Note: the PDK is modified. The flow below ran on ASAP7 with modified .lib files, in which the cells' delays, pin capacitances and power were randomly rescaled. The results are therefore not those of the original ASAP7. The other PDK files (.lef, .gds, wire RC) are unchanged.

$ cat src/rtl/ram_pkg.sv
// Shared definitions for ram_bank clients: default geometry, FSM state
// encoding and the address-wrap helper used by reader and writer blocks.
package ram_pkg;

   localparam int ADDR_BIT_DEF   = 3;
   localparam int DATA_BIT_DEF   = 16;
   localparam int MEM_HEIGHT_DEF = 8;

   localparam logic [1:0] ST_IDLE   = 2'd0;
   localparam logic [1:0] ST_RUN    = 2'd1;
   localparam logic [1:0] ST_FINISH = 2'd2;

   // base + offset folded back into 0..height-1 with a compare and a
   // subtract, so depths that are not a power of two wrap correctly.
   // Callers keep base < height and offset < height.
   function automatic int unsigned wrap_addr(input int unsigned base,
                                             input int unsigned offset,
                                             input int unsigned height);
      int unsigned sum;
      sum = base + offset;
      if (sum >= height) begin
         sum = sum - height;
      end
      return sum;
   endfunction

endpackage

$ cat src/rtl/ram_rd_skid.sv
// Two-entry FIFO that holds {last, data} words returning from the bank
// until the downstream consumer takes them.
module ram_rd_skid #(
   parameter int W = 17
) (
   input  logic         clk,
   input  logic         rst_n,
   input  logic         push,
   input  logic         pop,
   input  logic [W-1:0] din,
   output logic         full,
   output logic [1:0]   count,
   output logic [W-1:0] head
);

   logic [W-1:0] slot_reg [2];
   logic         rd_ptr_reg;
   logic         wr_ptr_reg;
   logic [1:0]   count_reg;
   logic         do_push;
   logic         do_pop;

   assign do_pop  = pop && (count_reg != 2'd0);
   assign do_push = push && ((count_reg != 2'd2) || do_pop);

   // Storage, pointers and occupancy; push and pop together leave the count unchanged.
   always_ff @(posedge clk or negedge rst_n) begin
      if (!rst_n) begin
         slot_reg[0] <= '0;
         slot_reg[1] <= '0;
         rd_ptr_reg  <= 1'b0;
         wr_ptr_reg  <= 1'b0;
         count_reg   <= 2'd0;
      end else begin
         if (do_push) begin
            slot_reg[wr_ptr_reg] <= din;
            wr_ptr_reg           <= ~wr_ptr_reg;
         end
         if (do_pop) begin
            rd_ptr_reg <= ~rd_ptr_reg;
         end
         case ({do_push, do_pop})
            2'b10:   count_reg <= count_reg + 2'd1;
            2'b01:   count_reg <= count_reg - 2'd1;
            default: count_reg <= count_reg;
         endcase
      end
   end

   assign full  = (count_reg == 2'd2);
   assign count = count_reg;
   assign head  = slot_reg[rd_ptr_reg];

endmodule

$ cat src/rtl/ram_stream_reader.sv
// Streams len consecutive words (wrapping at MEM_HEIGHT) out of a ram_bank
// read port onto a valid/ready port, absorbing the bank's one-cycle read
// latency and downstream back-pressure.
module ram_stream_reader
   import ram_pkg::*;
#(
   parameter int ADDR_BIT   = ADDR_BIT_DEF,
   parameter int DATA_BIT   = DATA_BIT_DEF,
   parameter int MEM_HEIGHT = MEM_HEIGHT_DEF
) (
   input  logic                clk,
   input  logic                rst_n,
   input  logic                start,
   input  logic [ADDR_BIT-1:0] base_addr,
   input  logic [ADDR_BIT:0]   len,
   output logic                busy,
   output logic                done,
   output logic                ram_en,
   output logic                ram_re,
   output logic [ADDR_BIT-1:0] ram_addr_r,
   input  logic [DATA_BIT-1:0] ram_d_r,
   output logic                m_valid,
   output logic [DATA_BIT-1:0] m_data,
   output logic                m_last,
   input  logic                m_ready
);

   localparam logic [ADDR_BIT:0] HEIGHT_L = (ADDR_BIT+1)'(MEM_HEIGHT);
   localparam logic [ADDR_BIT:0] ONE_L    = (ADDR_BIT+1)'(1);

   logic [1:0]          state_reg;
   logic [ADDR_BIT-1:0] base_reg;
   logic [ADDR_BIT:0]   len_reg;       // clamped word count of this transfer
   logic [ADDR_BIT:0]   issued_reg;    // reads sent to the bank
   logic [ADDR_BIT:0]   pushed_reg;    // words captured into the buffer
   logic                inflight_reg;  // a read was issued last cycle

   logic                push;
   logic                pop;
   logic                full;
   logic [1:0]          occ;
   logic [DATA_BIT:0]   head;
   logic                push_last;
   logic                room;
   logic                issue;
   logic [2:0]          credit;

   assign push      = inflight_reg;
   assign push_last = (pushed_reg == len_reg - ONE_L);
   assign pop       = m_valid && m_ready;

   // Words held plus the word on its way. A pop this cycle frees a slot for
   // the word that a read issued now will return, which is what sustains one
   // word per cycle while the consumer keeps up; occ + inflight never exceeds 2.
   assign credit = {1'b0, occ} + {2'b00, inflight_reg};
   assign room   = pop ? !(full && inflight_reg) : (credit < 3'd2);
   assign issue  = (state_reg == ST_RUN) && (issued_reg < len_reg) && room;

   assign ram_re     = issue;
   assign ram_en     = issue;
   assign ram_addr_r = issue ? ADDR_BIT'(wrap_addr(32'(base_reg), 32'(issued_reg),
                                                   32'(MEM_HEIGHT)))
                             : '0;

   assign busy    = (state_reg == ST_RUN);
   assign done    = (state_reg == ST_FINISH);
   assign m_valid = (occ != 2'd0);
   assign m_data  = m_valid ? head[DATA_BIT-1:0] : '0;
   assign m_last  = m_valid && head[DATA_BIT];

   ram_rd_skid #(
      .W(DATA_BIT + 1)
   ) u_skid (
      .clk   (clk),
      .rst_n (rst_n),
      .push  (push),
      .pop   (pop),
      .din   ({push_last, ram_d_r}),
      .full  (full),
      .count (occ),
      .head  (head)
   );

   // Transfer FSM with address/word counters and the in-flight flag.
   always_ff @(posedge clk or negedge rst_n) begin
      if (!rst_n) begin
         state_reg    <= ST_IDLE;
         base_reg     <= '0;
         len_reg      <= '0;
         issued_reg   <= '0;
         pushed_reg   <= '0;
         inflight_reg <= 1'b0;
      end else begin
         inflight_reg <= issue;
         case (state_reg)
            ST_IDLE: begin
               if (start) begin
                  base_reg   <= base_addr;
                  len_reg    <= (len > HEIGHT_L) ? HEIGHT_L : len;
                  issued_reg <= '0;
                  pushed_reg <= '0;
                  state_reg  <= (len == '0) ? ST_FINISH : ST_RUN;
               end
            end
            ST_RUN: begin
               if (issue) begin
                  issued_reg <= issued_reg + ONE_L;
               end
               if (push) begin
                  pushed_reg <= pushed_reg + ONE_L;
               end
               if (pop && m_last) begin
                  state_reg <= ST_FINISH;
               end
            end
            default: begin
               // FINISH lasts one cycle; start is not looked at here.
               state_reg <= ST_IDLE;
            end
         endcase
      end
   end

endmodule

$ cat config.mk
export PLATFORM = asap7
export DESIGN_NAME = ram_stream_reader
export DESIGN_NICKNAME = d
export VERILOG_FILES = /design/src/rtl/ram_pkg.sv /design/src/rtl/ram_rd_skid.sv /design/src/rtl/ram_stream_reader.sv
export SDC_FILE = /design/constraint.sdc
export NUM_CORES = 1
export LEC_CHECK = 0
export ABC_CLOCK_PERIOD_IN_PS = 520
export BC_NLDM_LIB_FILES = /design/modified/asap7sc7p5t_AO_RVT_FF_nldm_211120.lib /design/modified/asap7sc7p5t_INVBUF_RVT_FF_nldm_220122.lib /design/modified/asap7sc7p5t_OA_RVT_FF_nldm_211120.lib /design/modified/asap7sc7p5t_SIMPLE_RVT_FF_nldm_211120.lib /design/modified/asap7sc7p5t_SEQ_RVT_FF_nldm_220123.lib
export BUFFER_PORTS_ARGS = -buffer_cell BUFx2_ASAP7_75t_R
export CAP_MARGIN = 5
export CORE_MARGIN = 1
export CORE_UTILIZATION = 35
export CORNER = BC
export CTS_CLUSTER_SIZE = 8
export DETAILED_ROUTE_END_ITERATION = 12
export PLACE_DENSITY = 0.55
export SYNTH_ARGS = -nofsm -noshare
export SYNTH_HDL_FRONTEND = slang
export SYNTH_SLANG_ARGS = --single-unit
$ cat constraint.sdc
# times in ps, capacitances in fF
create_clock -name clk -period 520 [get_ports clk]
set_input_delay 104 -clock clk [delete_from_list [all_inputs] [get_ports clk]]
set_output_delay 104 -clock clk [all_outputs]
set_load 2 [all_outputs]
$ cat asap7_excerpts/config.mk
# Excerpt of asap7/config.mk
# The design's config.mk overrides what is set with ?=.
export DONT_USE_CELLS          = *x1p*_ASAP7* *xp*_ASAP7*
export DONT_USE_CELLS          += SDF* ICG*
export IO_PLACER_H             ?= M4
export IO_PLACER_V             ?= M5
export PLACE_DENSITY ?= 0.60
export MIN_ROUTING_LAYER       ?= M2
export MIN_CLK_ROUTING_LAYER   ?= M4
export MAX_ROUTING_LAYER       ?= M7
$ cat asap7_excerpts/tech.lef
# Excerpt of asap7/lef/asap7_tech_1x_201209.lef
LAYER M2
  TYPE ROUTING ;
  DIRECTION HORIZONTAL ;
  WIDTH 0.018 ;
  PITCH 0.045 0.036 ;
END M2
LAYER M3
  TYPE ROUTING ;
  DIRECTION VERTICAL ;
  PITCH 0.036 ;
  WIDTH 0.018 ;
END M3
LAYER M4
  TYPE ROUTING ;
  DIRECTION HORIZONTAL ;
  PITCH 0.048 ;
  WIDTH 0.024 ;
END M4
LAYER M5
  TYPE ROUTING ;
  DIRECTION VERTICAL ;
  PITCH 0.048 ;
  WIDTH 0.024 ;
END M5
LAYER M6
  TYPE ROUTING ;
  DIRECTION HORIZONTAL ;
  PITCH 0.064 ;
  WIDTH 0.032 ;
END M6
LAYER M7
  TYPE ROUTING ;
  DIRECTION VERTICAL ;
  PITCH 0.064 ;
  WIDTH 0.032 ;
  TYPE ROUTING ;
  DIRECTION VERTICAL ;
END M7
# Excerpt of asap7/lef/asap7sc7p5t_28_R_1x_220121a.lef
SITE asap7sc7p5t
  CLASS CORE ;
  SIZE 0.054 BY 0.270 ;
END asap7sc7p5t
$ cat asap7_excerpts/setRC.tcl
# Excerpt of asap7/setRC.tcl
# Resistance in kohm and capacitance in fF, per um of wire. Final timing uses extracted values instead.
set_layer_rc -layer M2 -resistance 4.62311E-02 -capacitance 1.84542E-01
set_layer_rc -layer M3 -resistance 3.63251E-02 -capacitance 1.53955E-01
set_layer_rc -layer M4 -resistance 2.03083E-02 -capacitance 1.89434E-01
set_layer_rc -layer M5 -resistance 1.93005E-02 -capacitance 1.71593E-01
set_layer_rc -layer M6 -resistance 1.18619E-02 -capacitance 1.76146E-01
set_layer_rc -layer M7 -resistance 1.25311E-02 -capacitance 1.47030E-01
set_wire_rc -signal -resistance 3.23151E-02 -capacitance 1.73323E-01
set_wire_rc -clock -resistance 5.13971E-02 -capacitance 1.44549E-01
$ cat asap7_excerpts/modified/cells.lib
/* Modified .lib (not the original ASAP7 values) */
/* Excerpt of the modified library that the flow read. Cells: for some kinds of gate, the type with
   the most total area after synthesis (run 1). Some cells of the worst setup path after layout (run
   1) are included. Some of that path's arcs have their delay table, with only the index points near
   the path's slews and loads. Where several tables fit an arc's edges, the slowest sets its delay;
   tables that set no delay on this path are left out. The other tables are samples, cut to their
   first index points. All files have the units and conditions of the first. Other cells, attributes
   and tables are omitted. */
/* /design/modified/asap7sc7p5t_AO_RVT_FF_nldm_211120.lib (modified) */
library (asap7sc7p5t_AO_RVT_FF_nldm_211120) {
  delay_model : table_lookup;
  capacitive_load_unit (1,ff);
  leakage_power_unit : "1pW";
  time_unit : "1ps";
  voltage_unit : "1V";
  input_threshold_pct_fall : 50;
  input_threshold_pct_rise : 50;
  nom_voltage : 0.77;
  output_threshold_pct_fall : 50;
  output_threshold_pct_rise : 50;
  slew_lower_threshold_pct_fall : 10;
  slew_lower_threshold_pct_rise : 10;
  slew_upper_threshold_pct_fall : 90;
  slew_upper_threshold_pct_rise : 90;
  lu_table_template (delay_template_7x7_x1) {
    variable_1 : input_net_transition;
    variable_2 : total_output_net_capacitance;
  }
  power_lut_template (power_template_7x7_x1) {
    variable_1 : input_transition_time;
    variable_2 : total_output_net_capacitance;
  }
  cell (AO21x1_ASAP7_75t_R) {
    area : 0.08748;
    leakage_power () {
      value : 91.8569;
    }
    pin (Y) {
      direction : output;
      function : "(A1 * A2) + (B)";
      timing () {
        related_pin : "A1";
        timing_sense : positive_unate;
        timing_type : combinational;
        cell_rise (delay_template_7x7_x1) {
          index_1 ("5, 10");
          index_2 ("0.72, 1.44, 2.88");
          values ( \
            "13.0438, 15.4501, 19.7602", \
            "13.9726, 16.3828, 20.6872" \
          );
        }
      }
      internal_power () {
        related_pin : "B";
        when : "(!A1 * !A2)";
        rise_power (power_template_7x7_x1) {
          index_1 ("5, 10, 20");
          index_2 ("0.72, 1.44, 2.88");
          values ( \
            "0.11958, 0.125206, 0.130085", \
            "0.113839, 0.118468, 0.123517", \
            "0.110477, 0.114673, 0.120006" \
          );
        }
      }
    }
    pin (A1) {
      direction : input;
      capacitance : 0.626208;
    }
    pin (A2) {
      direction : input;
      capacitance : 0.640515;
    }
    pin (B) {
      direction : input;
      capacitance : 0.640808;
    }
  }
}
/* /design/modified/asap7sc7p5t_INVBUF_RVT_FF_nldm_220122.lib (modified) */
library (asap7sc7p5t_INVBUF_RVT_FF_nldm_211120) {
  lu_table_template (delay_template_7x7_x1) {
    variable_1 : input_net_transition;
    variable_2 : total_output_net_capacitance;
  }
  cell (BUFx2_ASAP7_75t_R) {
    area : 0.0729;
    leakage_power () {
      value : 69.5829;
    }
    pin (Y) {
      direction : output;
      function : "A";
      timing () {
        related_pin : "A";
        timing_sense : positive_unate;
        timing_type : combinational;
        cell_fall (delay_template_7x7_x1) {
          index_1 ("10, 20, 40");
          index_2 ("1.44, 2.88");
          values ( \
            "13.3794, 15.3481", \
            "16.1612, 18.1377", \
            "20.3927, 22.4843" \
          );
        }
      }
    }
    pin (A) {
      direction : input;
      capacitance : 0.698221;
    }
  }
  cell (INVx1_ASAP7_75t_R) {
    area : 0.04374;
    leakage_power () {
      value : 21.5267;
    }
    pin (Y) {
      direction : output;
      function : "!A";
      timing () {
        related_pin : "A";
        timing_sense : negative_unate;
        timing_type : combinational;
        cell_rise (delay_template_7x7_x1) {
          index_1 ("5, 10");
          index_2 ("0.72, 1.44");
          values ( \
            "3.86104, 5.32916", \
            "4.9598, 6.57931" \
          );
        }
      }
    }
    pin (A) {
      direction : input;
      capacitance : 0.840971;
    }
  }
}
/* /design/modified/asap7sc7p5t_OA_RVT_FF_nldm_211120.lib (modified) */
library (asap7sc7p5t_OA_RVT_FF_nldm_211120) {
  lu_table_template (delay_template_7x7_x1) {
    variable_1 : input_net_transition;
    variable_2 : total_output_net_capacitance;
  }
  cell (OA211x2_ASAP7_75t_R) {
    area : 0.11664;
    leakage_power () {
      value : 79.1064;
    }
    pin (Y) {
      direction : output;
      function : "(A1 * B * C) + (A2 * B * C)";
      timing () {
        related_pin : "B";
        timing_sense : positive_unate;
        timing_type : combinational;
        when : "(A1 * A2 * C)";
        cell_fall (delay_template_7x7_x1) {
          index_1 ("40, 80");
          index_2 ("2.88, 5.76, 11.52");
          values ( \
            "41.2924, 46.0097, 53.9092", \
            "53.3028, 58.2508, 66.2799" \
          );
        }
      }
    }
    pin (A1) {
      direction : input;
      capacitance : 0.514108;
    }
    pin (A2) {
      direction : input;
      capacitance : 0.541898;
    }
    pin (B) {
      direction : input;
      capacitance : 0.415166;
    }
    pin (C) {
      direction : input;
      capacitance : 0.424898;
    }
  }
}
/* /design/modified/asap7sc7p5t_SIMPLE_RVT_FF_nldm_211120.lib (modified) */
library (asap7sc7p5t_SIMPLE_RVT_FF_nldm_250407) {
  lu_table_template (delay_template_7x7) {
    variable_1 : input_net_transition;
    variable_2 : total_output_net_capacitance;
  }
  power_lut_template (power_template_7x7) {
    variable_1 : input_transition_time;
    variable_2 : total_output_net_capacitance;
  }
  cell (AND3x1_ASAP7_75t_R) {
    area : 0.08748;
    cell_leakage_power : 39.3342;
    leakage_power () {
      value : 39.3342;
    }
    pin (Y) {
      direction : output;
      function : "(A * B * C)";
      timing () {
        related_pin : "A";
        timing_sense : positive_unate;
        timing_type : combinational;
        cell_rise (delay_template_7x7) {
          index_1 ("5, 10, 20");
          index_2 ("0.72, 1.44");
          values ( \
            "15.2327, 17.7084", \
            "16.4471, 18.909", \
            "18.8543, 21.3291" \
          );
        }
      }
    }
    pin (A) {
      direction : input;
      capacitance : 0.58799;
    }
    pin (B) {
      direction : input;
      capacitance : 0.551202;
    }
    pin (C) {
      direction : input;
      capacitance : 0.580875;
    }
  }
  cell (FAx1_ASAP7_75t_R) {
    area : 0.20412;
    cell_leakage_power : 141.067;
    leakage_power () {
      value : 141.067;
    }
    pin (CON) {
      direction : output;
      function : "(!A * !B) + (!A * !CI) + (!B * !CI)";
      timing () {
        related_pin : "A";
        timing_sense : negative_unate;
        timing_type : combinational;
        cell_rise (delay_template_7x7) {
          index_1 ("5, 10");
          index_2 ("0.72, 1.44");
          values ( \
            "14.4675, 18.3608", \
            "15.8624, 19.7688" \
          );
        }
      }
    }
    pin (SN) {
      direction : output;
      function : "(A * B * !CI) + (A * !B * CI) + (!A * B * CI) + (!A * !B * !CI)";
    }
    pin (A) {
      direction : input;
      capacitance : 1.92068;
    }
    pin (B) {
      direction : input;
      capacitance : 2.10746;
    }
    pin (CI) {
      direction : input;
      capacitance : 1.55221;
    }
  }
  cell (NAND2x1_ASAP7_75t_R) {
    area : 0.08748;
    cell_leakage_power : 62.7996;
    leakage_power () {
      value : 62.7996;
    }
    pin (Y) {
      direction : output;
      function : "(!A) + (!B)";
      timing () {
        related_pin : "B";
        timing_sense : negative_unate;
        timing_type : combinational;
        cell_fall (delay_template_7x7) {
          index_1 ("40, 80, 160");
          index_2 ("11.52, 23.04, 46.08");
          values ( \
            "40.064, 64.6572, 113.818", \
            "51.3326, 77.8588, 127.038", \
            "65.5989, 100.171, 153.452" \
          );
        }
      }
      internal_power () {
        related_pin : "B";
        rise_power (power_template_7x7) {
          index_1 ("5, 10");
          index_2 ("0.72, 1.44");
          values ( \
            "0.240863, 0.263341", \
            "0.219681, 0.239183" \
          );
        }
      }
    }
    pin (A) {
      direction : input;
      capacitance : 1.26241;
    }
    pin (B) {
      direction : input;
      capacitance : 1.26424;
    }
  }
  cell (NOR2x1_ASAP7_75t_R) {
    area : 0.08748;
    cell_leakage_power : 49.5427;
    leakage_power () {
      value : 49.5427;
    }
    pin (Y) {
      direction : output;
      function : "(!A * !B)";
      timing () {
        related_pin : "A";
        timing_sense : negative_unate;
        timing_type : combinational;
        cell_rise (delay_template_7x7) {
          index_1 ("5, 10");
          index_2 ("0.72, 1.44");
          values ( \
            "7.13901, 9.12662", \
            "8.42133, 10.4724" \
          );
        }
      }
    }
    pin (A) {
      direction : input;
      capacitance : 0.904235;
    }
    pin (B) {
      direction : input;
      capacitance : 0.916478;
    }
  }
  cell (OR3x1_ASAP7_75t_R) {
    area : 0.08748;
    cell_leakage_power : 48.0524;
    leakage_power () {
      value : 48.0524;
    }
    pin (Y) {
      direction : output;
      function : "(A) + (B) + (C)";
      timing () {
        related_pin : "A";
        timing_sense : positive_unate;
        timing_type : combinational;
        cell_rise (delay_template_7x7) {
          index_1 ("5, 10");
          index_2 ("0.72, 1.44, 2.88");
          values ( \
            "8.68741, 10.4975, 13.8902", \
            "9.91121, 11.7236, 15.1229" \
          );
        }
      }
    }
    pin (A) {
      direction : input;
      capacitance : 0.601399;
    }
    pin (B) {
      direction : input;
      capacitance : 0.564132;
    }
    pin (C) {
      direction : input;
      capacitance : 0.594567;
    }
  }
  cell (TIEHIx1_ASAP7_75t_R) {
    area : 0.04374;
    cell_leakage_power : 0.717822;
    leakage_power () {
      value : 0.717822;
    }
    pin (H) {
      direction : output;
      function : "1";
    }
  }
  cell (XNOR2x2_ASAP7_75t_R) {
    area : 0.16038;
    cell_leakage_power : 134.298;
    leakage_power () {
      value : 134.298;
    }
    pin (Y) {
      direction : output;
      function : "(A * B) + (!A * !B)";
      timing () {
        related_pin : "A";
        timing_sense : non_unate;
        timing_type : combinational;
        cell_rise (delay_template_7x7) {
          index_1 ("5, 10");
          index_2 ("1.44, 2.88");
          values ( \
            "15.3441, 17.022", \
            "16.1991, 17.881" \
          );
        }
      }
    }
    pin (A) {
      direction : input;
      capacitance : 1.04977;
    }
    pin (B) {
      direction : input;
      capacitance : 0.98391;
    }
  }
}
/* /design/modified/asap7sc7p5t_SEQ_RVT_FF_nldm_220123.lib (modified) */
library (asap7sc7p5t_SEQ_RVT_FF_nldm_220123) {
  lu_table_template (delay_template_7x7) {
    variable_1 : input_net_transition;
    variable_2 : total_output_net_capacitance;
  }
  power_lut_template (passive_power_template_7x1) {
    variable_1 : input_transition_time;
  }
  cell (DFFASRHQNx1_ASAP7_75t_R) {
    area : 0.37908;
    leakage_power () {
      value : 184.951;
    }
    pin (QN) {
      direction : output;
      function : "IQN";
      timing () {
        related_pin : "CLK";
        timing_sense : non_unate;
        timing_type : rising_edge;
        cell_rise (delay_template_7x7) {
          index_1 ("10, 20, 40");
          index_2 ("5.76, 11.52, 23.04");
          values ( \
            "72.4618, 93.2518, 131.956", \
            "75.8773, 96.6595, 135.364", \
            "80.8261, 101.6, 140.329" \
          );
        }
      }
    }
    pin (CLK) {
      direction : input;
      capacitance : 0.588688;
      internal_power () {
        when : "(!D * !RESETN * !SETN * !QN)";
        rise_power (passive_power_template_7x1) {
          index_1 ("5, 10, 20");
          values ( \
            "0.2676, 0.263728, 0.259978" \
          );
        }
      }
    }
    pin (D) {
      direction : input;
      capacitance : 0.729412;
    }
    pin (RESETN) {
      direction : input;
      capacitance : 0.939404;
    }
    pin (SETN) {
      direction : input;
      capacitance : 1.36242;
    }
    ff (IQN,IQNN) {
      clear : "!SETN";
      clocked_on : "CLK";
      next_state : "!D";
      preset : "!RESETN";
    }
  }
}
(results with the modified .lib)
# Word level (Yosys, flattened, before mapping)
# Cells that the tools add are included.
# totals
regBits	56
latchBits	0
mem_bits_rw	0
romBits	0
inputBits	27
output_inout_bits	25
word_cells	82
memories	0
# classes
addsub	8
n_mul	0
div_mod_pow	0
magnitude_cmp	7
n_eq_ne	11
n_shift	0
mux	21
bitwise_logic	4
n_reduce_logical	20
# ops
operator	count
$mux W17	4
$bwmux W34	1
$demux W17 S1	1
$mux W16	1
$mux W4	4
$pmux W4 S2	2
$logic_and A1 B1 Y1	9
$add A4 B1 Y4 const B	2
$pmux W2 S2	2
$eq A2 B2 Y1 const B	3
$mux W2	3
$mux W3	2
$ne A2 B1 Y1 const B	3
$reduce_and A3 Y1	2
$reduce_bool A2 Y1	3
$add A3 B4 Y5	1
$ge A5 B4 Y1 const B	1
$eq A2 B1 Y1 const B	2
$eq A4 B4 Y1	1
$ge A2 B2 Y1 const B	2
$gt A4 B4 Y1 const B	1
$logic_not A4 Y1	1
$lt A4 B4 Y1	1
$ne A2 B2 Y1 const B	2
14 further kinds	17

# Logic depth before layout (Yosys ltp)
# Gate-level depths: netlist (run 1).
# depth
depth_word	8
depth_mapped	8
ltp_nobuf	7

# Modules after synthesis
# Synthesis (run 1) repeated with hierarchy kept, for this count alone.
# unflattened
cells_unflattened	331
area_unflattened_um2	48.420
# by_module_without_submodules
mod	n_inst	cells_each	area_per_inst_um2
ram_rd_skid	1	188	29.379
ram_stream_reader	1	143	19.041

# Worst setup path after synthesis (run 1)
# OpenSTA, ideal clock, no wires.
# synth_path
path_type	input -> output
start	input m_ready
end	output ram_addr_r[0]
t_arrival_ps	206.8
t_required_ps	416.0
path_slack_ps	209.2
stages	6
path_buffers	2
cell_sequence	BUFx4f -> OR3x1 -> OA211x2 -> AND3x2 -> BUFx6f -> AND2x2
# synth_via
elab_chain_cells	4
# synth_lines
element	line_no	source
start, declared	ram_stream_reader.sv:25	input logic m_ready
$logic_and A1 B1 Y1	ram_stream_reader.sv:50	assign pop = m_valid && m_ready;
$mux W1	ram_stream_reader.sv:56	assign room = pop ? !(full && inflight_reg) : (credit < 3'd2);
$logic_and A1 B1 Y1	ram_stream_reader.sv:57	assign issue = (state_reg == ST_RUN) && (issued_reg < len_reg) && room;
named net ram_en	ram_stream_reader.sv:18	output logic ram_en,
$mux W3	ram_stream_reader.sv:61	assign ram_addr_r = issue ? ADDR_BIT'(wrap_addr(32'(base_reg), 32'(issued_reg),
end, declared	ram_stream_reader.sv:20	output logic [ADDR_BIT-1:0] ram_addr_r,
# The timed path passes the listed nets, and every way through them passes these cells.

# Worst setup path in the final report (run 1)
# layout_path
start	register u_skid.count_reg[1] (netlist: u_skid.count[1])
end	output m_last
# layout_via
elab_chain_cells	2
# layout_lines
element	line_no	source
start, declared	ram_rd_skid.sv:19	logic [1:0] count_reg;
start signal, assigned	ram_rd_skid.sv:43	2'b10: count_reg <= count_reg + 2'd1;
start signal, assigned	ram_rd_skid.sv:44	2'b01: count_reg <= count_reg - 2'd1;
start signal, assigned	ram_rd_skid.sv:45	default: count_reg <= count_reg;
$reduce_bool A2 Y1	ram_stream_reader.sv:67	assign m_valid = (occ != 2'd0);
$logic_and A1 B1 Y1	ram_stream_reader.sv:69	assign m_last = m_valid && head[DATA_BIT];
end, declared	ram_stream_reader.sv:24	output logic m_last,
# No other way between the ends.

# Use of the excerpt's cells after synthesis (run 1)
# synth_cells_by_type
lib_cell	count	area_um2
DFFASRHQNx1	56	21.228
NAND2x1	37	3.237
AO21x1	34	2.974
OA211x2	20	2.333
NOR2x1	22	1.925
INVx1	37	1.618
AND3x1	14	1.225
XNOR2x2	7	1.123
BUFx2	11	0.802
OR3x1	4	0.350
FAx1	1	0.204
TIEHIx1	1	0.044
other types (22)	64	7.246
all cells	308	44.309

# Worst setup path after layout (run 1), arc by arc
# Extracted parasitics: loads include the wires, and delays are computed at the effective capacitance, not at the whole load.
# layout_path_start
path_type	register -> output
launch_clk_at_ps	41.9
# layout_arcs
lib_cell	pins	edge_in_out	wire_delay_in_ps	input_slew_ps	fanout	load_fF	cell_delay_ps
DFFASRHQNx1	CLK -> QN	rise -> rise	0.0	22.4	8	7.19	81.2
NAND2x1	B -> Y	rise -> fall	0.5	67.5	19	12.88	49.8
OA211x2	B -> Y	fall -> fall	0.9	77.2	3	3.04	52.5
BUFx2	A -> Y	fall -> fall	0.6	17.7	1	2.52	16.9
# layout_path_end
t_arrival_ps	244.7
t_required_ps	416.0
path_slack_ps	171.3

(results with the modified .lib)
==> impl_metrics.yaml, run 1 <==
timing:
  final_max_slew_viol_count: 0
  holdWs_ps: 56.0
  fin_crit_sh_pct: 67.1
  fin_ws_ps: 171
  relSlewSlack_pct: 37.1
  rsz0062_at_grt: "no"
  hold_viol: 0
  setup_tns_ps: 0
  min_period_ps: 349
  clock.fmax_ghz: 2.87
  tightest_slew_ps: 201
  setup_viol: 0
  fin_skew_ps: 3.25
logic_synthesis:
  synth_compound_area_share_pct: 19.8
  synthTopCellsByCount: "56 x DFFASRHQNx1, 37 x INVx1, 37 x NAND2x1, 34 x AO21x1, 22 x NOR2x1"
  netlist.area_leader.share_pct: 47.9
  synthDistinctLibCells: 34
  synthAdderAreaFrac_pct: 0.757
  netlist_area_sq_um: 44.3
  synthSimpleGateAreaFrac_pct: 18.8
  yosys_warnings: 1
  netlist_instances: 308
  synth-main-ff-cell: "DFFASRHQNx1"
  synth_comb_area_leader: "compound AO/OA/AOI/OAI gates"
  synthTopCellsByArea: "DFFASRHQNx1 48%, NAND2x1 7.3%, AO21x1 6.7%"
  synthXorXnorAreaFrac_pct: 3.98
  synth_top_cell_by_area: "DFFASRHQNx1"
  synth-seq-area-share_pct: 47.9
  yosysMostFrequentCell: "DFFASRHQNx1"
  synth_seq_cells: 56
  synthArstFlopShare_pct: 100
  avgSynthCellArea_sq_um: 0.144
finish:
  largest_reg_flops: 34
  instances_no_fill: 485
  fin_util_pct: 41.7
  design_area_sq_um: 51.6
  seqCellArea_sq_um: 21.2
  area_growth_pct: 16.5
  num-fill-cells: 649
  layout-drive-gt1-share_pct: 32.3
  final_nets: 430
  diodes: 0
  multiInputGateArea_sq_um: 19.2
power_and_ir_drop:
  power.leakage_nw: 20.9
  power_density_nw_per_um2: 18500
  finalPower_mw: 0.957
  power_frac_seq_pct: 31.5
  p_int_mw: 0.568
  swShare_pct: 40.7
  power_frac_comb_pct: 58.1
  switching_power_mw: 0.389
  p_clk_share_pct: 10.4
  ir_drop_mv: 7.09
grt:
  overflow: 0
  grt_pass1_vias: 2834
  grt_max_degree: 57
  grt_pass1_wl_microns: 1320
  track_usage_pct: 5.82
placed_design:
  io_buffer_count: 51
  dpl_cell_area_sq_um: 50.9
  gp_congestion: 0.493
  post-dp-hpwl_microns: 542
  dpl_worst_slack_ps: 187
  dpl.cell_count: 477
hold_path:
  min_from: "u_skid.slot_reg[1]"
  hold_depth: 2
  min_to: "u_skid.slot_reg[1]"
  worstHoldPathType: "reg -> reg"
critical_path:
  crit_fanout: 19
  r2r_setup_slack_ps: 276
  start_kind: "register"
  crit_type: "reg -> out"
  arrival_ps: 245
  rr_startpoint: "u_skid.count[1]"
  crit_required_ps: 416
  reg2reg_depth: 5
  end_kind: "output pin"
  r2r-end: "u_skid.slot_reg[29]"
cts:
  cts.sinks: 56
  cts_tree: "built"
  cts.path.max_buffers: 2
  root_buffer: "BUFx4"
  cts_repair_resize_count: 0
  cts_buffers: 5
  cts-htree-levels: 2
  clkTransAtPathRegs_ps: 22
  postCtsSetupBuffers: 0
  cts_hold_buf: 0
  clk_latency_ps: 43
outcome:
  status: "complete, no violations"
routing:
  viasPerCell: 6.07
  drt_iter0_drc: 93
  wirelength_microns: 797
  wl_per_cell_microns: 1.64
  firstDrtPassIters: 3
  vias: 2943
  drc_errors: 0
  drtAntennaViolNets: 0
floorplan:
  fp.dieW_microns: 13.3
  io_pins: 52
  die_h_microns: 13.3
  rows: 41
  coreArea_sq_um: 124
  start_util_pct: 35.8
  die_area_sq_um: 176
flow_run:
  maxCapViolCount: 0
-- logic make-up (layout without fill, tap and decap cells) --
| logic type | after synthesis | in the layout |
|---|---|---|
| AOI/OAI and AO/OA | 86 | 86 |
| adders and majority gates | 2 | 2 |
| DFF | 56 | 56 |
| other | 1 | 56 |
| buffers and inverters | 59 | 99 |
| and+or+nand+nor | 93 | 93 |
| xor gates and xnor gates | 11 | 11 |
-- area by class of cell --
class                   count  share of cell area (%)
clock buffers               5                   0.989
well taps                  82                    4.63
clock inverters             3                   0.480
multi-input cells         192                    37.2
inverters                  39                    3.45
repair buffers             52                    7.37
flip-flops and latches     56                    41.1
tie cells                  56                    4.75
-- worst max path at each step --
stage,startpoint,end,slack [ps],depth (start not counted)
floorplan,m_ready,ram_addr_r[0],209,6
global placement,m_ready,ram_addr_r[1],188,6
detailed placement,m_ready,ram_addr_r[1],187,6
CTS,u_skid.count[1],m_last,167,3
global route,u_skid.count[1],m_last,157,3
finish,u_skid.count[1],m_last,171,3
-- power groups by stage --
stage	sequential (mW)	combinational, mW	clock (mW)
floorplan	0.287	0.509	0
global placement	0.305	0.557	0
detailed placement	0.306	0.560	0
CTS	0.302	0.562	0.103
global route	0.308	0.584	0.108
finish	0.301	0.556	0.100
-- layer usage --
metal / vias to the layer above / track usage [%] / routed length [microns]
M7: - / 0 / 0
M5: 0 / 2.28 / 32
M4: 36 / 2.07 / 57
M3: 140 / 11.5 / 387
M1: 1133 / - / -
M2: 1634 / 12.8 / 319
M6: 0 / 0 / 0
-- cells in the final DEF, fill, tap and decap left out, types with 5 or more instances in the layout --
| cell type | synthesis | layout |
|---|---|---|
| OA21x2 | 21 | 21 |
| TIEHIx1 | 1 | 56 |
| XNOR2x2 | 7 | 7 |
| BUFx4 | 0 | 5 |
| AND3x1 | 14 | 14 |
| AO21x1 | 34 | 34 |
| NOR2x1 | 22 | 22 |
| BUFx2 | 11 | 51 |
| AND2x2 | 9 | 9 |
| INVx1 | 37 | 37 |
| NAND2x1 | 37 | 37 |
| DFFASRHQNx1 | 56 | 56 |
| OA211x2 | 20 | 20 |
-- worst max-delay path: stages, from the launching register on --
cell and delay [ps]:
DFFASRHQNx1 81, NAND2x1 50, OA211x2 53, BUFx2 17
Note: power is estimated with default switching activity, not from simulation.
==> run 2: changes to the inputs <==
Settings changed: ABC_CLOCK_PERIOD_IN_PS 520 to 345.
Clock period 520 ps to 345 ps, I/O delays scaled along.
(results with the modified .lib)
==> impl_metrics.yaml, run 2 (synthesis gave the netlist of run 1 again) <==
floorplan:
  rows: 41
  coreArea_sq_um: 124
  die_h_microns: 13.3
  fp.dieW_microns: 13.3
  start_util_pct: 35.8
  die_area_sq_um: 176
  io_pins: 52
timing:
  hold_viol: 0
  setup_viol: 0
  relSlewSlack_pct: 41.2
  final_max_slew_viol_count: 0
  clock.fmax_ghz: 3.23
  fin_crit_sh_pct: 89.6
  holdWs_ps: 34.7
  rsz0062_at_grt: "no"
  tightest_slew_ps: 188
  min_period_ps: 309
  fin_skew_ps: 2.99
  setup_tns_ps: 0
routing:
  wirelength_microns: 778
  drt_iter0_drc: 46
  wl_per_cell_microns: 1.61
  viasPerCell: 6.06
  drtAntennaViolNets: 0
  drc_errors: 0
  firstDrtPassIters: 2
  vias: 2933
cts:
  postCtsSetupBuffers: 0
  cts_tree: "built"
  root_buffer: "BUFx4"
  cts-htree-levels: 2
  cts.path.max_buffers: 2
  cts_hold_buf: 0
  cts_repair_resize_count: 0
  clk_latency_ps: 42
  cts_buffers: 5
  clkTransAtPathRegs_ps: 20
  cts.sinks: 56
grt:
  grt_pass1_vias: 2795
  grt_max_degree: 57
  track_usage_pct: 5.62
  grt_pass1_wl_microns: 1290
  overflow: 0
finish:
  layout-drive-gt1-share_pct: 32.1
  num-fill-cells: 647
  largest_reg_flops: 34
  final_nets: 430
  diodes: 0
  area_growth_pct: 16.2
  layout_common_cells: "56 x DFFASRHQNx1, 56 x TIEHIx1, 52 x BUFx2, 37 x INVx1, 37 x NAND2x1"
flow_run:
  maxCapViolCount: 0
power_and_ir_drop:
  finalPower_mw: 1.43
  power_density_nw_per_um2: 27700
  power.leakage_nw: 20.8
  ir_drop_mv: 10.1
critical_path:
  cp_top_family: "flip-flops"
  critPathMaxStageDelay_ps: 85
  crit_type: "reg -> out"
  crit_buf_inv: 1
  crit_required_ps: 276
  arrival_ps: 240
  crit_chain: "OA21x2 > OA211x2 > AND3x2 > AND2x2 > BUFx2"
  slowest_stage: "DFFASRHQNx1"
  end_kind: "output pin"
  crit_fanout: 13
  start_kind: "register"
placed_design:
  post-dp-hpwl_microns: 532
  gp_congestion: 0.493
  io_buffer_count: 51
hold_path:
  worstHoldPathType: "in -> reg"
outcome:
  status: "complete, no violations"
## run 2: layout make-up
class / instances / area, sq um / area share, %
timing repair buffer: 52 / 3.81 / 7.39
inverter: 39 / 1.78 / 3.45
tap: 82 / 2.39 / 4.64
tie: 56 / 2.45 / 4.76
sequential: 56 / 21.2 / 41.2
clock inverter: 1 / 0.0583 / 0.113
multi-input combinational: 192 / 19.2 / 37.3
clock buffer: 6 / 0.583 / 1.13
## run 2: per-stage QoR
step	utilization, %	cell area, sq um	std cells	setup WS, ps
after floorplan	-	46.7	363	104
after global placement	41.1	50.9	477	82.0
after detailed placement	41.1	50.9	477	82.0
after CTS	41.6	51.5	484	31.6
after global routing	41.6	51.5	484	23.7
final	41.6	51.5	484	35.8
## run 2: path summary, 6_finish.rpt
path / from / endpoint / slack (ps) / cells after the start
min reg2reg: u_skid.slot_reg[1] / u_skid.slot_reg[1] / 55 / 2
min in group asynchronous: rst_n / u_skid.slot_reg[8] / 55 / 1
max in group asynchronous: rst_n / base_reg[0] / 252 / 1
max: inflight_reg / ram_addr_r[1] / 36 / 5
min: base_addr[2] / base_reg[2] / 35 / 2
max reg2reg: u_skid.count[1] / u_skid.slot_reg[31] / 102 / 5
## run 2: layer usage
metal | global-route usage [%] | vias up | wire (microns)
M7 | 0 | - | 0
M6 | 0 | 0 | 0
M5 | 1.82 | 0 | 27
M4 | 2.32 | 37 | 55
M3 | 11.1 | 127 | 377
M2 | 12.4 | 1637 | 318
M1 | - | 1132 | -
## run 2: report_power, final
group,switching (mW),internal (mW)
registers,0.120,0.327
clock network,0.0830,0.0545
logic,0.368,0.474
total,0.571,0.855
==> run 3: changes to the inputs <==
Settings changed: ABC_CLOCK_PERIOD_IN_PS 345 to 284, CTS_BUF_LIST set to BUFx4_ASAP7_75t_R BUFx8_ASAP7_75t_R, PLACE_DENSITY 0.55 to 0.57.
Clock period 345 ps to 284 ps, I/O delays scaled along.
(results with the modified .lib)
==> impl_metrics.yaml, run 3 (synthesis gave the netlist of run 1 again) <==
floorplan:
  io_pins: 52
  rows: 41
  start_util_pct: 35.8
  die_h_microns: 13.3
  coreArea_sq_um: 124
  fp.dieW_microns: 13.3
  die_area_sq_um: 176
critical_path:
  slowest_stage: "DFFASRHQNx1"
  cp_num_cells: 6
  critPathMaxStageDelay_ps: 67
  crit_fanout: 13
  crit_required_ps: 227
  reg2reg_depth: 7
  arrival_ps: 219
  crit_buf_inv: 2
  crit_type: "reg -> out"
  cp_top_family: "flip-flops"
  start_kind: "register"
  crit_chain: "NAND2x2 > INVx4 > OA211x2 > AND3x4 > AND2x2 > BUFx2"
  end_kind: "output pin"
timing:
  fin_crit_sh_pct: 97.2
  clock.fmax_ghz: 3.62
  final_max_slew_viol_count: 0
  tightest_slew_ps: 138
  setup_tns_ps: 0
  relSlewSlack_pct: 56.8
  setup_viol: 0
  hold_viol: 0
  rsz0062_at_grt: "no"
  fin_skew_ps: 3.14
  min_period_ps: 276
grt:
  overflow: 0
  grt_pass1_wl_microns: 1340
  grt_pass1_vias: 2937
  track_usage_pct: 5.75
  grt_max_degree: 57
outcome:
  status: "complete, no violations"
routing:
  wl_per_cell_microns: 1.59
  wl_m3_microns: 394
  wirelength_microns: 799
  firstDrtPassIters: 4
  drt_iter0_drc: 55
  viasPerCell: 5.88
  drc_errors: 0
  drtAntennaViolNets: 0
  dr_wl_m4_microns: 59
  vias: 2962
  drt-m2-wl_microns: 317
finish:
  design_area_sq_um: 53.4
  largest_reg_flops: 34
  area_growth_pct: 20.6
  num-fill-cells: 629
  diodes: 0
  final_nets: 449
  layout-drive-gt1-share_pct: 35.3
  layout_common_cells: "56 x DFFASRHQNx1, 56 x TIEHIx1, 51 x BUFx2, 37 x INVx1, 37 x NAND2x1"
cts:
  cts.path.max_buffers: 2
  cts-htree-levels: 2
  cts_tree: "built"
  clk_latency_ps: 42
  clkTransAtPathRegs_ps: 25
  root_buffer: "BUFx4"
  cts.sinks: 56
  cts_hold_buf: 0
  cts_buffers: 5
flow_run:
  maxCapViolCount: 0
placed_design:
  dpl_cell_area_sq_um: 51.4
  gp_congestion: 0.505
  io_buffer_count: 51
  post-dp-hpwl_microns: 559
hold_path:
  hold_depth: 2
  worstHoldPathType: "in -> reg"
power_and_ir_drop:
  ir_drop_mv: 11.3
  power_density_nw_per_um2: 34300
  power.leakage_nw: 22.5
-- run 3: changes by cell type in the layout (fill, tap and decap cells not counted) --
| cell | previous run | this run |
|---|---|---|
| BUFx3 | 1 | 19 |
| AND3x2 | 1 | 0 |
| AND3x4 | 0 | 1 |
| BUFx2 | 52 | 51 |
| BUFx6f | 0 | 1 |
| INVx4 | 1 | 2 |
| INVx5 | 0 | 1 |
-- run 3: worst register-to-register path, stage by stage, from the launching register on --
cell         delay [ps]
DFFASRHQNx1          65
BUFx3                19
BUFx3                13
AO21x1               26
OR2x2                32
BUFx3                25
NAND2x1              16
OA21x2               18
-- run 3: worst paths after layout --
check | to | startpoint | slack, ps
worst max-delay path | ram_addr_r[2] | state_reg[1] | 8
worst min-delay path | u_skid.slot_reg[7] | ram_d_r[7] | 21
worst max register to register | u_skid.slot_reg[26] | u_skid.count[0] | 57
worst min register to register | u_skid.slot_reg[1] | u_skid.slot_reg[1] | 55
max in group asynchronous | u_skid.count[1] | rst_n | 215
min in group asynchronous | pushed_reg[2] | rst_n | 34
-- run 3: cell type report --
class / instances / area [sq um] / area share (%)
flip-flops and latches: 56 / 21.2 / 39.7
well taps: 82 / 2.39 / 4.47
multi-input cells: 192 / 19.3 / 36.1
repair buffers: 71 / 5.53 / 10.3
clock inverters: 3 / 0.248 / 0.464
tie cells: 56 / 2.45 / 4.58
inverters: 39 / 1.78 / 3.33
clock buffers: 5 / 0.510 / 0.955
-- run 3: repair_timing --
action / in CTS / in global routing
setup buffers: 12 / 1
pin swaps: 1 / 0
endpoints found under the hold margin: 0 / 0
resized for setup: 0 / 1
endpoints found under the setup margin: 14 / 3
-- run 3: per-stage QoR --
stage / hold WS (ps) / power [mW] / setup slack (ps) / instances / utilization (%)
global route: 18.6 / 1.91 / 1.09 / 504 / 43.2
finish: 20.5 / 1.83 / 7.87 / 504 / 43.2
CTS: 20.3 / 1.84 / 3.28 / 503 / 43.0
detailed placement: 55.4 / 1.61 / 38.5 / 483 / 41.6
global placement: 55.3 / 1.60 / 42.1 / 483 / 41.6
floorplan: 35.5 / 1.46 / 55.6 / 363 / -
-- run 3: layer usage --
layer,global-route usage (%),share of wire (%)
M7,0,0
M6,0,0
M5,1.84,3.4
M4,2.02,7.4
M3,11.6,49
M2,12.8,40
-- run 3: where the power goes --
part           leakage (nW)  total (mW)  switching [mW]  internal [mW]
clock network         0.423       0.182           0.114         0.0673
registers              6.27       0.519           0.123          0.396
logic                  15.8        1.13           0.489          0.644
total                  22.5        1.83           0.726           1.11
